--- src/rtl/legv8_control_unit.sv ---
// LEGv8 multicycle control unit: FETCH -> DECODE -> EXECUTE, HALT on unsupported opcodes.
// Latency: 3 cycles per instruction minimum; ControlWord/constant are registered and live only in EXECUTE.
// Backpressure: stays in FETCH with instr_req=1 until instr_valid; HALT drops instr_req until reset.
module legv8_control_unit (
    input  logic        clock,
    input  logic        reset,
    output logic        instr_req,
    output logic [63:0] instr_addr,
    input  logic        instr_valid,
    input  logic [31:0] instr,
    input  logic [3:0]  status,
    output logic [24:0] ControlWord,
    output logic [63:0] constant,
    output logic [63:0] pc,
    output logic        halted
);

    typedef enum logic [1:0] {FETCH, DECODE, EXECUTE, HALT} state_t;

    localparam logic [4:0] FS_AND = 5'b00000;
    localparam logic [4:0] FS_ORR = 5'b00100;
    localparam logic [4:0] FS_ADD = 5'b01000;
    localparam logic [4:0] FS_SUB = 5'b01010;
    localparam logic [4:0] FS_EOR = 5'b01100;
    localparam logic [4:0] FS_LSL = 5'b10000;
    localparam logic [4:0] FS_LSR = 5'b10100;

    state_t      state_q, state_d;
    logic [31:0] ir_q, ir_d;
    logic [63:0] pc_q, pc_d;
    logic [24:0] cw_q, cw_d;
    logic [63:0] const_q, const_d;
    logic        halted_q, halted_d;
    // Held low through reset so instr_req only rises on the first edge after release.
    logic        req_en_q;

    logic [24:0] dec_cw;
    logic [63:0] dec_const;
    logic        dec_ok;
    logic [4:0]  rn, rm, rd;
    logic        is_b, is_cbz;
    logic [63:0] b_off, cbz_off;
    logic        unused_status;

    assign unused_status = ^status[3:1];

    function automatic logic [24:0] pack_cw(
        input logic [4:0] sa,
        input logic [4:0] sb,
        input logic [4:0] da,
        input logic       reg_write,
        input logic       mem_write,
        input logic [4:0] fs,
        input logic       bsel,
        input logic       en_mem,
        input logic       en_alu
    );
        return {sa, sb, da, reg_write, mem_write, fs, bsel, en_mem, en_alu};
    endfunction

    assign rn = ir_q[9:5];
    assign rm = ir_q[20:16];
    assign rd = ir_q[4:0];

    // Instruction decode from the held IR; dec_ok=0 marks an unsupported opcode.
    always_comb begin
        dec_cw    = '0;
        dec_const = '0;
        dec_ok    = 1'b1;
        casez (ir_q[31:21])
            11'b10001011000: dec_cw = pack_cw(rn, rm, rd, 1'b1, 1'b0, FS_ADD, 1'b0, 1'b0, 1'b1);
            11'b11001011000: dec_cw = pack_cw(rn, rm, rd, 1'b1, 1'b0, FS_SUB, 1'b0, 1'b0, 1'b1);
            11'b10001010000: dec_cw = pack_cw(rn, rm, rd, 1'b1, 1'b0, FS_AND, 1'b0, 1'b0, 1'b1);
            11'b10101010000: dec_cw = pack_cw(rn, rm, rd, 1'b1, 1'b0, FS_ORR, 1'b0, 1'b0, 1'b1);
            11'b11001010000: dec_cw = pack_cw(rn, rm, rd, 1'b1, 1'b0, FS_EOR, 1'b0, 1'b0, 1'b1);
            11'b1001000100?: begin
                dec_cw    = pack_cw(rn, 5'd0, rd, 1'b1, 1'b0, FS_ADD, 1'b1, 1'b0, 1'b1);
                dec_const = {52'd0, ir_q[21:10]};
            end
            11'b1101000100?: begin
                dec_cw    = pack_cw(rn, 5'd0, rd, 1'b1, 1'b0, FS_SUB, 1'b1, 1'b0, 1'b1);
                dec_const = {52'd0, ir_q[21:10]};
            end
            11'b1001001000?: begin
                dec_cw    = pack_cw(rn, 5'd0, rd, 1'b1, 1'b0, FS_AND, 1'b1, 1'b0, 1'b1);
                dec_const = {52'd0, ir_q[21:10]};
            end
            11'b1011001000?: begin
                dec_cw    = pack_cw(rn, 5'd0, rd, 1'b1, 1'b0, FS_ORR, 1'b1, 1'b0, 1'b1);
                dec_const = {52'd0, ir_q[21:10]};
            end
            11'b1101001000?: begin
                dec_cw    = pack_cw(rn, 5'd0, rd, 1'b1, 1'b0, FS_EOR, 1'b1, 1'b0, 1'b1);
                dec_const = {52'd0, ir_q[21:10]};
            end
            11'b11010011011: begin
                dec_cw    = pack_cw(rn, 5'd0, rd, 1'b1, 1'b0, FS_LSL, 1'b1, 1'b0, 1'b1);
                dec_const = {58'd0, ir_q[15:10]};
            end
            11'b11010011010: begin
                dec_cw    = pack_cw(rn, 5'd0, rd, 1'b1, 1'b0, FS_LSR, 1'b1, 1'b0, 1'b1);
                dec_const = {58'd0, ir_q[15:10]};
            end
            11'b11111000010: begin
                dec_cw    = pack_cw(rn, 5'd0, rd, 1'b1, 1'b0, FS_ADD, 1'b1, 1'b1, 1'b0);
                dec_const = {{55{ir_q[20]}}, ir_q[20:12]};
            end
            11'b11111000000: begin
                dec_cw    = pack_cw(rn, rd, 5'd0, 1'b0, 1'b1, FS_ADD, 1'b1, 1'b1, 1'b0);
                dec_const = {{55{ir_q[20]}}, ir_q[20:12]};
            end
            // CBZ passes Rt through the adder against XZR so the datapath raises Z.
            11'b10110100???: dec_cw = pack_cw(5'd31, rd, 5'd0, 1'b0, 1'b0, FS_ADD, 1'b0, 1'b0, 1'b0);
            11'b000101?????: dec_cw = '0;
            default:         dec_ok = 1'b0;
        endcase
    end

    assign is_b    = (ir_q[31:26] == 6'b000101);
    assign is_cbz  = (ir_q[31:24] == 8'b10110100);
    assign b_off   = {{36{ir_q[25]}}, ir_q[25:0], 2'b00};
    assign cbz_off = {{43{ir_q[23]}}, ir_q[23:5], 2'b00};

    // Next-state, IR, PC and registered-output computation.
    always_comb begin
        state_d  = state_q;
        ir_d     = ir_q;
        pc_d     = pc_q;
        cw_d     = '0;
        const_d  = '0;
        halted_d = halted_q;
        case (state_q)
            FETCH: begin
                if (instr_req && instr_valid) begin
                    ir_d    = instr;
                    state_d = DECODE;
                end
            end
            DECODE: begin
                if (dec_ok) begin
                    cw_d    = dec_cw;
                    const_d = dec_const;
                    state_d = EXECUTE;
                end else begin
                    halted_d = 1'b1;
                    state_d  = HALT;
                end
            end
            EXECUTE: begin
                state_d = FETCH;
                if (is_b)
                    pc_d = pc_q + b_off;
                else if (is_cbz && status[0])
                    pc_d = pc_q + cbz_off;
                else
                    pc_d = pc_q + 64'd4;
            end
            default: state_d = HALT;
        endcase
    end

    // State registers with asynchronous active-low clear.
    always_ff @(posedge clock or negedge reset) begin
        if (!reset) begin
            state_q  <= FETCH;
            ir_q     <= '0;
            pc_q     <= '0;
            cw_q     <= '0;
            const_q  <= '0;
            halted_q <= 1'b0;
            req_en_q <= 1'b0;
        end else begin
            state_q  <= state_d;
            ir_q     <= ir_d;
            pc_q     <= pc_d;
            cw_q     <= cw_d;
            const_q  <= const_d;
            halted_q <= halted_d;
            req_en_q <= 1'b1;
        end
    end

    assign instr_req   = req_en_q && (state_q == FETCH);
    assign instr_addr  = pc_q;
    assign pc          = pc_q;
    assign ControlWord = cw_q;
    assign constant    = const_q;
    assign halted      = halted_q;

endmodule

--- config.mk ---
export PLATFORM = ihp-sg13g2
export DESIGN_NAME = legv8_control_unit
export DESIGN_NICKNAME = d
export VERILOG_FILES = /design/src/rtl/legv8_control_unit.sv
export SDC_FILE = /design/constraint.sdc
export NUM_CORES = 1
export LEC_CHECK = 0
export ABC_AREA = 1
export BUFFER_PORTS_ARGS = -buffer_cell sg13g2_buf_1
export CORE_MARGIN = 22
export CORE_UTILIZATION = 50
export DETAILED_ROUTE_END_ITERATION = 8
export PLACE_DENSITY = 0.74
export SLEW_MARGIN = 15
export SYNTH_ARGS = -nofsm -noshare
export SYNTH_HDL_FRONTEND = slang
export SYNTH_SLANG_ARGS = --single-unit
--- constraint.sdc ---
create_clock -name clock -period 3.89 [get_ports clock]
set_input_delay 0.1945 -clock clock [delete_from_list [all_inputs] [get_ports clock]]
set_output_delay 0.1945 -clock clock [all_outputs]
set_load 0.01 [all_outputs]
### Yosys cells after proc, flatten, opt, wreduce, memory -nomap -nowiden

Index checks and enable logic that the tools add are counted.
W data, S select, Z words.

| cells by class | value |
|---|---|
| reduce and logical (&&, ||, !) cells | 10 |
| add/sub/neg operators | 3 |
| eq/ne operators | 19 |
| mux-type cells | 12 |
| bitwise gates (word level) | 1 |

Operator list:

| operator | number |
|---|---|
| $pmux W25 S15 | 1 |
| $mux W64 | 4 |
| $pmux W64 S3 | 1 |
| $add A64 B64 Y64 | 2 |
| $eq A11 B11 Y1 const B | 9 |
| $add A64 B3 Y64 const B | 1 |
| $eq A10 B10 Y1 const B | 5 |
| $mux W25 | 2 |
| $reduce_or A16 Y1 | 1 |
| $eq A8 B8 Y1 const B | 1 |
| $eq A6 B3 Y1 const B | 1 |
| $pmux W2 S3 | 1 |
| $reduce_or A5 Y1 | 1 |
| $reduce_and A2 Y1 | 2 |
| $reduce_or A2 Y1 | 2 |
| $logic_and A1 B1 Y1 | 3 |
| $eq A2 B1 Y1 const B | 1 |
| $eq A2 B2 Y1 const B | 1 |
| $logic_not A2 Y1 | 1 |
| $mux W1 | 2 |
| $mux W2 | 1 |
| $ne A2 B2 Y1 const B | 1 |
| $not A1 Y1 | 1 |

| word-level totals | value |
|---|---|
| bits in registers | 189 |
| word-level logic and storage cells | 52 |

### Logic depth before layout (Yosys ltp)

Gate-level depths: netlist of run 1.

| logic depth | value |
|---|---|
| depth after elaboration | 5 |
| mapped depth | 49 |

### Worst setup path after synthesis of run 1

No wires, ideal clock.

| path | value |
|---|---|
| kind | register to register |
| from | register ir_q[30] |
| to | register pc_q[62] (netlist: instr_addr[62]) |
| clock period less this slack | 2907 ps |
| cell stages (with the launch flop) | 48 |
| buffers on the path | 1 |
| slack | 983 ps |
| library setup time | 119 ps |
| data arrival time | 2788 ps |
| data required time | 3771 ps |
| cells stage by stage | dfrbpq_1 -> buf_8 -> nor2_2 -> nand3_1 -> nor2_2 -> nand2_2 -> nand3_1 -> a21oi_2 -> nand2_2 -> nand3_1 -> nand2_2 -> nand3_1 -> nand2_2 -> nand3_1 -> nand2_2 -> nand2_1 -> nand2_2 -> nand3_1 -> [... 12 more ...] -> nand2_2 -> nand2_2 -> nand2_2 -> nand2_2 -> nand2_2 -> nand2_1 -> nand2_2 -> nand2_2 -> nand2_2 -> nand2_1 -> nand2_2 -> nand2_2 -> nand2_2 -> nand2_1 -> nand2_1 -> nand2_2 -> nand3_1 -> nand2_2 |

RTL lines:

| element | RTL line | text |
|---|---|---|
| start, declared | 29 | `logic [31:0] ir_q, ir_d;` |
| start signal, assigned | 174 | `ir_q <= ir_d;` |
| end signal, assigned | 175 | `pc_q <= pc_d;` |
| end, declared | 30 | `logic [63:0] pc_q, pc_d;` |

==> results of run 1 <==
[routing by layer]
metal / vias to the layer above / routed length (um) / share of wire [%]
Metal1: 4536 / - / -
Metal2: 3831 / 20200 / 54
Metal3: 186 / 16500 / 44
Metal4: 2 / 1050 / 2.8
Metal5: - / 19 / 0.050
[cell type report]
type                       count  share of cell area [%]
multi-input combinational    820                    39.0
sequential                   135                    33.5
timing repair buffer         353                    14.3
clock buffer                  49                    7.62
inverter                     184                    5.18
tie                            6                   0.220
clock inverter                 7                   0.193
[worst max-delay path by stage]
stage                     startpoint             end  slack (ns)  cells after the start
after detailed placement    ir_q[30]  instr_addr[62]        0.43                     45
final                       ir_q[30]  instr_addr[57]        0.40                     43
after global placement      ir_q[30]  instr_addr[62]        0.52                     45
after CTS                   ir_q[30]  instr_addr[62]        0.39                     45
after floorplan             ir_q[30]  instr_addr[62]        0.98                     47
after global routing        ir_q[27]  instr_addr[57]       0.009                     43
[sequential cells by signal, indices dropped and copies added (netlist names)]
| name | flops |
|---|---|
| halted | 1 |
| ControlWord | 24 |
| state_q | 2 |
| instr_addr | 62 |
| constant | 13 |
| ir_q | 32 |
| req_en_q | 1 |
[power by group]
group	switching [mW]	internal [mW]
Sequential	0.0000655	1.75
Clock	0.508	1.22
Combinational	0.0272	0.0241
[repair_timing]
item,4_1_cts,5_1_grt
hold endpoints to repair,19,10
resized for setup,0,1
hold buffers,19,10
endpoints found under the setup margin,0,1
[through the flow]
| step | cells | setup WS, ns | utilization [%] | hold WS, ns | power [mW] |
|---|---|---|---|---|---|
| after floorplan | 1300 | 0.983 | - | 0.261 | 1.77 |
| after global placement | 1469 | 0.515 | 53.7 | 0.215 | 1.79 |
| after detailed placement | 1469 | 0.429 | 53.7 | 0.216 | 1.79 |
| after CTS | 1544 | 0.390 | 59.3 | 0.00183 | 3.54 |
| after global routing | 1554 | 0.00885 | 59.8 | 0.0579 | 3.63 |
| final | 1554 | 0.402 | 59.8 | 0.0264 | 3.53 |
[placed cells by master, fill, tap and decap left out, drive strengths merged, types with 14 or more instances in the layout]
master       instances
a21oi              163
dfrbpq             135
inv                191
nand2              198
dlygate4sd3         29
nor3                16
xnor2               80
nand3               39
a22oi               16
nor2b               14
nor2               194
nand2b              18
o21ai               39
buf                373
[tightest hold or removal path: stages]
cell,delay (ns)
buf_1,0.05
nor2_1,0.06
a21oi_1,0.03
[cell families after synthesis]
logic type             synth area share [%]
AO/OA/AOI/OAI                          12.4
XOR/XNOR                               7.95
buffers and inverters                  13.8
flip-flops                             39.8
multiplexers                          0.983
other                                0.0873
AND/OR/NAND/NOR                        25.0
==> results.yml, run 1 <==
run_status:
  status: "complete, but fails checks"
  violations: "fanout limit"
clocking:
  clk_pin_slew_ns: 0.03
  clock_path_buffers: 3
  htreeDepth: 5
  clock-sinks: 135
  clockRootBuffer: "buf_8"
  cts_tree: "built"
  post_cts.repair.setup_buffers: 0
  insertion_delay_ns: 0.39
  cts_buffers: 49
yosys:
  synthFlopType: "dfrbpq_1"
  synthDistinctLibCells: 36
  avgSynthCellArea_um2: 12.8
  yosysWarnings: 1
  yosysTopAreaCell: "dfrbpq_1"
  synthCells: 1296
  netlist_area_um2: 16600
  synth_common_cells: "191 x nor2_1, 180 x inv_1, 161 x a21oi_1, 145 x buf_1, 135 x dfrbpq_1"
  synth-seq-cells: 135
  yosysSeqAreaShare_pct: 39.8
  yosys.area.top_type_share_pct: 39.8
  synthTopCellsByArea: "dfrbpq_1 40%, a21oi_1 8.8%, nor2_1 8.3%"
  synth.most_common_cell: "nor2_1"
timing:
  fin_tns_setup_ns: 0
  finClkSkew_ns: 0.0410
  finalMaxSlewViolations: 0
  maxSlewHeadroom_pct: 87.0
  rsz0062_at_grt: "false"
  finalCritPeriodShare_pct: 89.7
  finalHoldViolations: 0
  fanout_violations: 1
  min_period_ns: 3.49
  worstMarginPinSlew_ns: 0.327
  setup_violations: 0
  fmax_ghz: 0.287
min_path:
  hp-class: "in -> reg"
  min_delay_worst_endpoint: "ir_q[7]"
  worstHoldStart: "instr[7]"
  hold_depth: 3
final_layout:
  syn2layout_area_growth_pct: 18.9
  final_area_um2: 19800
  num_antenna_cells: 0
  ff_latch_area_um2: 6610
  multiInputGateArea_um2: 7700
  final_net_count: 1588
  layout-drive-gt1-share_pct: 9.27
  fillers: 1802
die:
  die-area_um2: 51200
  initial_utilization_pct: 50.3
  core-area_um2: 33000
  taps: 0
  chipWidth_um: 226
  io_pins: 258
  rows: 48
  die_h_um: 226
critical_path:
  required_ns: 4.12
  path_buf_inv: 3
  max_stage_delay_ns: 0.23
  regToRegStartpoint: "ir_q[30]"
  start_kind: "flop"
  crit_path_max_fanout: 8
  slowest_stage: "dfrbpq_1"
  cpMostUsedCell: "nand2_2"
  path_class: "reg -> reg"
  reg2reg_to: "instr_addr[57]"
  worst-r2r-cell-count: 43
  r2r_slack_ns: 0.40
  cp-end-kind: "flop"
  cp_data_arrival_time_ns: 3.72
  cp_top_family: "simple AND/OR/NAND/NOR gates"
place:
  port_buffers: 249
  place_congestion: 0.591
  placedInstanceArea_um2: 17700
  dpl.hpwl_um: 30500
grt:
  grt.total_usage_pct: 9.62
  busiest_layer: "Metal2"
  grtUsagemetal4_pct: 0.138
  grt_pass1_wl_um: 57300
  grt_overflow: 0
  grt_max_degree: 17
  use_metal2_pct: 24.0
  use_metal3_pct: 15.3
  antenna_found_initial: 0
  grt_pass1_vias: 8591
pwr:
  pwr_density_cell_nw_per_um2: 179
  max-vdd-ir-drop_mv: 3.77
  p_leak_nw: 953
flow_run:
  maxCapViolations: 0
detailed_routing:
  drtAntennaViolNets: 0
  drt_iter0_markers: 394
  wl_per_cell_um: 24.3
  vias: 8555
  drc: 0
  wirelength_um: 37800
  avgViaCountPerCell: 5.51
  drt-pass1-iter-count: 4
Power figures use the tool's default switching activity.
==> inputs of run 2 (changes only) <==
Settings changed: HOLD_SLACK_MARGIN set to 0.12.
==> run 2 against run 1 <==
  * Clock skew is 0.0031 ns lower
  * Worst setup slack worse by 0.0016 ns
  * Wire length hardly changed
  * The run still ends with fanout limit unresolved
  * Clock power hardly changed
  * Critical path type unchanged
  * Die area stayed put
  * Total power hardly changed
  * First-iteration DRC count is 0.51% higher
  * Final area is 0.25% higher
  * Fmax hardly changed
  * Register-to-register slack hardly changed
  * Final cell count is 0.19% higher
  * Via count is 0.27% lower
  * Highest routed layer is now Metal4
==> results.yml, run 2 (synthesis results as in run 1) <==
timing:
  maxSlewHeadroom_pct: 86.8
  rsz0062_at_grt: "false"
  worstMarginPinSlew_ns: 0.332
  min_period_ns: 3.49
  fanout_violations: 1
  finalCritPeriodShare_pct: 89.7
  fmax_ghz: 0.287
  finClkSkew_ns: 0.0379
  fin_tns_setup_ns: 0
  finalMaxSlewViolations: 0
  setup_violations: 0
  finalHoldViolations: 0
detailed_routing:
  avgViaCountPerCell: 5.48
  drt-pass1-iter-count: 5
  wl_per_cell_um: 24.3
  wl_metal4_um: 1030
  drc: 0
  wirelength_metal2_um: 20300
  routed-wl-metal3_um: 16500
  drtAntennaViolNets: 0
  wirelength_um: 37800
  vias: 8532
  drt_iter0_markers: 396
grt:
  grt_pass1_wl_um: 58300
  grt_overflow: 0
  grt_max_degree: 17
  grt_pass1_vias: 8661
  antenna_found_initial: 0
  grt.total_usage_pct: 9.78
clocking:
  post_cts.repair.setup_buffers: 0
  clock_path_buffers: 3
  insertion_delay_ns: 0.38
  cts_tree: "built"
  clock-sinks: 135
  clockRootBuffer: "buf_8"
  htreeDepth: 5
  clk_pin_slew_ns: 0.03
  cts_buffers: 49
die:
  taps: 0
  io_pins: 258
  chipWidth_um: 226
  die_h_um: 226
  initial_utilization_pct: 50.3
  rows: 48
  die-area_um2: 51200
  core-area_um2: 33000
final_layout:
  largest_register_ffs: 62
  num_antenna_cells: 0
  layout-drive-gt1-share_pct: 9.25
  stdcell_count: 1557
  final_net_count: 1591
  syn2layout_area_growth_pct: 19.2
  layout_commonest_cell: "buf_1"
  layout_common_cells: "321 x buf_1, 191 x nor2_1, 187 x inv_1"
run_status:
  status: "complete, but fails checks"
  violations: "fanout limit"
critical_path:
  crit_path_max_fanout: 8
  required_ns: 4.12
  max_stage_delay_ns: 0.23
  start_kind: "flop"
  cp-end-kind: "flop"
  path_class: "reg -> reg"
  cpMostUsedCell: "nand2_2"
  slowest_stage: "dfrbpq_1"
  cp_data_arrival_time_ns: 3.72
pwr:
  pwr_density_cell_nw_per_um2: 179
  comb_power_share_pct: 1.5
  p_sw_mw: 0.537
  power_mw: 3.54
  clock_power_share_pct: 49.0
  pwr-share-seq_pct: 49.5
  sw_frac_of_total_pct: 15.2
  max-vdd-ir-drop_mv: 4.02
  p_int_mw: 3.00
  p_leak_nw: 952
min_path:
  hp-class: "in -> async"
flow_run:
  maxCapViolations: 0
place:
  dpl.hpwl_um: 30500
  dp.cells: 1469
  place_congestion: 0.591
  port_buffers: 249
==> run 2: changes by cell type in the layout (fill, tap and decap cells not counted), sizes merged <==
cell	before	now
dlygate4sd3	29	32
==> run 2: repair_timing <==
item                       4_1_cts  5_1_grt
setup endpoints to repair        0        2
hold buffers                    32        0
hold endpoints to repair        32        0
gates resized for setup          0        1
==> run 2: stage by stage <==
step | area (um2) | hold WS, ns | setup WS [ns] | util [%]
6_report | 19800 | 0.141 | 0.400 | 60.0
5_1_grt | 19800 | 0.149 | 0.0149 | 60.0
4_1_cts | 19800 | 0.137 | 0.390 | 60.0
3_5_place_dp | 17700 | 0.216 | 0.429 | 53.7
3_3_place_gp | 17700 | 0.215 | 0.515 | 53.7
2_1_floorplan | 16600 | 0.261 | 0.983 | -
==> run 2: layout make-up <==
class	count	area (um2)
tie cells	6	43.5
repair buffers	356	2880
multi-input cells	820	7700
clock buffers	49	1500
clock inverters	7	38.1
inverters	184	1020
flip-flops and latches	135	6610
fillers	1796	13200
==> run 2: worst max-delay path, delay by kind of cell (launching register included) <==
family | cells | cell delay (ns)
flip-flops | 1 | 0.23
AO/OA/AOI/OAI | 1 | 0.11
AND/OR/NAND/NOR | 39 | 2.50
buffers and inverters | 3 | 0.50
==> run 2: worst paths after layout <==
kind	slack, ns	startpoint	cells after the start	endpoint
worst max-delay path	0.40	ir_q[30]	43	instr_addr[57]
worst min-delay path	0.14	reset	1	instr_addr[31]
worst max register to register	0.40	ir_q[30]	43	instr_addr[57]
worst min register to register	0.23	state_q[0]	0	state_q[1]
max in group asynchronous	2.74	reset	5	constant[6]
min in group clock	0.22	instr_valid	4	ir_q[30]
==> run 2: routing by layer <==
layer | track usage [%] | vias up | part of all wire [%]
Metal5 | 0 | - | 0
Metal4 | 0.190 | 0 | 2.7
Metal3 | 15.3 | 174 | 44
Metal2 | 24.6 | 3810 | 54
Metal1 | - | 4548 | -
==> run 2: power groups by stage <==
| stage | sequential (mW) | clock, mW | combinational (mW) |
|---|---|---|---|
| 2_1_floorplan | 1.76 | 0 | 0.00206 |
| 3_3_place_gp | 1.76 | 0 | 0.0318 |
| 3_5_place_dp | 1.76 | 0 | 0.0325 |
| 4_1_cts | 1.75 | 1.75 | 0.0530 |
| 5_1_grt | 1.75 | 1.82 | 0.0579 |
| 6_report | 1.75 | 1.73 | 0.0530 |
==> inputs of run 3 (changes only) <==
==> constraint.sdc (replaced) <==
create_clock -name clock -period 3.89 [get_ports clock]
set_input_delay 0.778 -clock clock [delete_from_list [all_inputs] [get_ports clock]]
set_output_delay 0.778 -clock clock [all_outputs]
set_load 0.01 [all_outputs]
==> run 3 against run 2 <==
  * The run still ends with fanout limit unresolved
  * Final area is 2.6% lower
  * Sequential share of layout area is 0.90 points higher
  * Wire length is 3.2% lower
  * Via count is 2.7% lower
  * Fmax is 2.4% higher
  * Sequential power hardly changed
  * Critical path depth stayed put
  * Final cell count is 2.0% lower
  * Count of clock-buffer cells in the layout stayed put
  * Non-clock buffer count is 31 lower
  * Critical path type unchanged
==> results.yml, run 3 (synthesis results as in run 1) <==
place:
  place_congestion: 0.590
  placedInstanceArea_um2: 17700
  dpl_worst_slack_ns: 0.131
  port_buffers: 249
  dpl.hpwl_um: 30200
final_layout:
  final_net_count: 1560
  layout_commonest_cell: "buf_1"
  ff_latch_area_um2: 6610
  multiInputGateArea_um2: 7700
  largest_register_ffs: 62
  layout-drive-gt1-share_pct: 9.31
  syn2layout_area_growth_pct: 16.0
  final_area_um2: 19300
  post-route-util_pct: 58.4
  fillers: 1833
  layout_common_cells: "324 x buf_1, 191 x nor2_1, 187 x inv_1"
  num_antenna_cells: 0
die:
  die-area_um2: 51200
  initial_utilization_pct: 50.3
  rows: 48
  io_pins: 258
  core-area_um2: 33000
  chipWidth_um: 226
  die_h_um: 226
  taps: 0
timing:
  setup_slack_ns: 0.482
  finClkSkew_ns: 0.0186
  finalCritPeriodShare_pct: 87.6
  worstMarginPinSlew_ns: 0.250
  rsz0062_at_grt: "false"
  maxSlewHeadroom_pct: 90.0
  finalMaxSlewViolations: 0
  fin_tns_setup_ns: 0
  fanout_violations: 1
  finalHoldViolations: 0
  min_period_ns: 3.41
  setup_violations: 0
  fmax_ghz: 0.293
clocking:
  htreeDepth: 5
  clockRootBuffer: "buf_8"
  post_cts.repair.setup_buffers: 0
  clk_pin_slew_ns: 0.03
  clock_path_buffers: 3
  cts_buffers: 49
  insertion_delay_ns: 0.38
  cts_hold_buffers: 0
  clock-sinks: 135
  cts.repair.resized: 0
  cts_tree: "built"
detailed_routing:
  drt-pass1-iter-count: 4
  drt_iter0_markers: 315
  vias: 8304
  drtAntennaViolNets: 0
  wl_per_cell_um: 24.0
  wirelength_um: 36600
  wirelength_metal2_um: 19800
  avgViaCountPerCell: 5.44
  wl_metal4_um: 742
  routed-wl-metal3_um: 16000
  drc: 0
grt:
  grt_pass1_wl_um: 56100
  grt.total_usage_pct: 9.49
  grt_pass1_vias: 8369
  antenna_found_initial: 0
  grt_max_degree: 17
  grt_overflow: 0
pwr:
  max-vdd-ir-drop_mv: 3.62
  pwr_density_cell_nw_per_um2: 183
  p_leak_nw: 972
run_status:
  violations: "fanout limit"
  status: "complete, but fails checks"
min_path:
  hold_depth: 0
  worstHoldStart: "state_q[0]"
  hp-class: "reg -> reg"
  min_delay_worst_endpoint: "state_q[1]"
critical_path:
  worst-r2r-cell-count: 43
  start_kind: "flop"
  cp_data_arrival_time_ns: 3.67
  max_stage_delay_ns: 0.24
  crit_path_max_fanout: 4
  cp-end-kind: "flop"
  regToRegStartpoint: "ir_q[31]"
  reg2reg_to: "instr_addr[62]"
  cpMostUsedCell: "nand2_2"
  slowest_stage: "dfrbpq_1"
  r2r_slack_ns: 0.48
  required_ns: 4.15
  path_class: "reg -> reg"
flow_run:
  maxCapViolations: 0
==> run 3: changes by cell type in the layout (fill, tap and decap cells not counted), sizes merged <==
cell	before	now
buf	373	374
dlygate4sd3	32	0
==> run 3: area by class of cell <==
cell class / count / share of cell area (%)
multi-input cells: 820 / 39.9
clock buffers: 49 / 7.80
clock inverters: 7 / 0.198
tie cells: 6 / 0.226
flip-flops and latches: 135 / 34.3
inverters: 184 / 5.31
repair buffers: 325 / 12.2
==> run 3: power breakdown <==
part | total, mW | switching [mW] | internal, mW
clock | 1.74 | 0.515 | 1.22
combinational | 0.0318 | 0.0231 | 0.00849
sequential | 1.75 | 0.0000609 | 1.75
total | 3.52 | 0.538 | 2.98
==> run 3: per-stage QoR <==
stage / power, mW / instances / hold WS, ns
5_1_grt: 3.61 / 1526 / 0.235
3_5_place_dp: 1.79 / 1470 / 0.216
6_report: 3.52 / 1526 / 0.221
3_3_place_gp: 1.79 / 1470 / 0.214
2_1_floorplan: 1.77 / 1300 / 0.261
4_1_cts: 3.54 / 1526 / 0.206
==> run 3: how the worst max path moves through the flow <==
stage,start,endpoint,slack (ns),cells after the start
global route,ir_q[30],instr_addr[62],0.15,45
CTS,ir_q[31],instr_addr[60],0.49,41
floorplan,status[0],instr_addr[62],0.62,43
finish,ir_q[31],instr_addr[62],0.48,43
global placement,status[0],instr_addr[62],0.16,43
detailed placement,status[0],instr_addr[62],0.13,43
==> run 3: metal layers <==
metal,up-vias,share of wire [%],GRT usage (%)
Metal5,-,0,0
Metal4,0,2.0,0.0864
Metal3,143,44,14.8
Metal2,3679,54,24.1
Metal1,4482,-,-
==> run 3: critical path, delay by kind of cell, from the launching register on <==
| family | cells | cell delay [ns] |
|---|---|---|
| AND/OR/NAND/NOR | 42 | 2.84 |
| flip-flops | 1 | 0.24 |
| AO/OA/AOI/OAI | 1 | 0.19 |
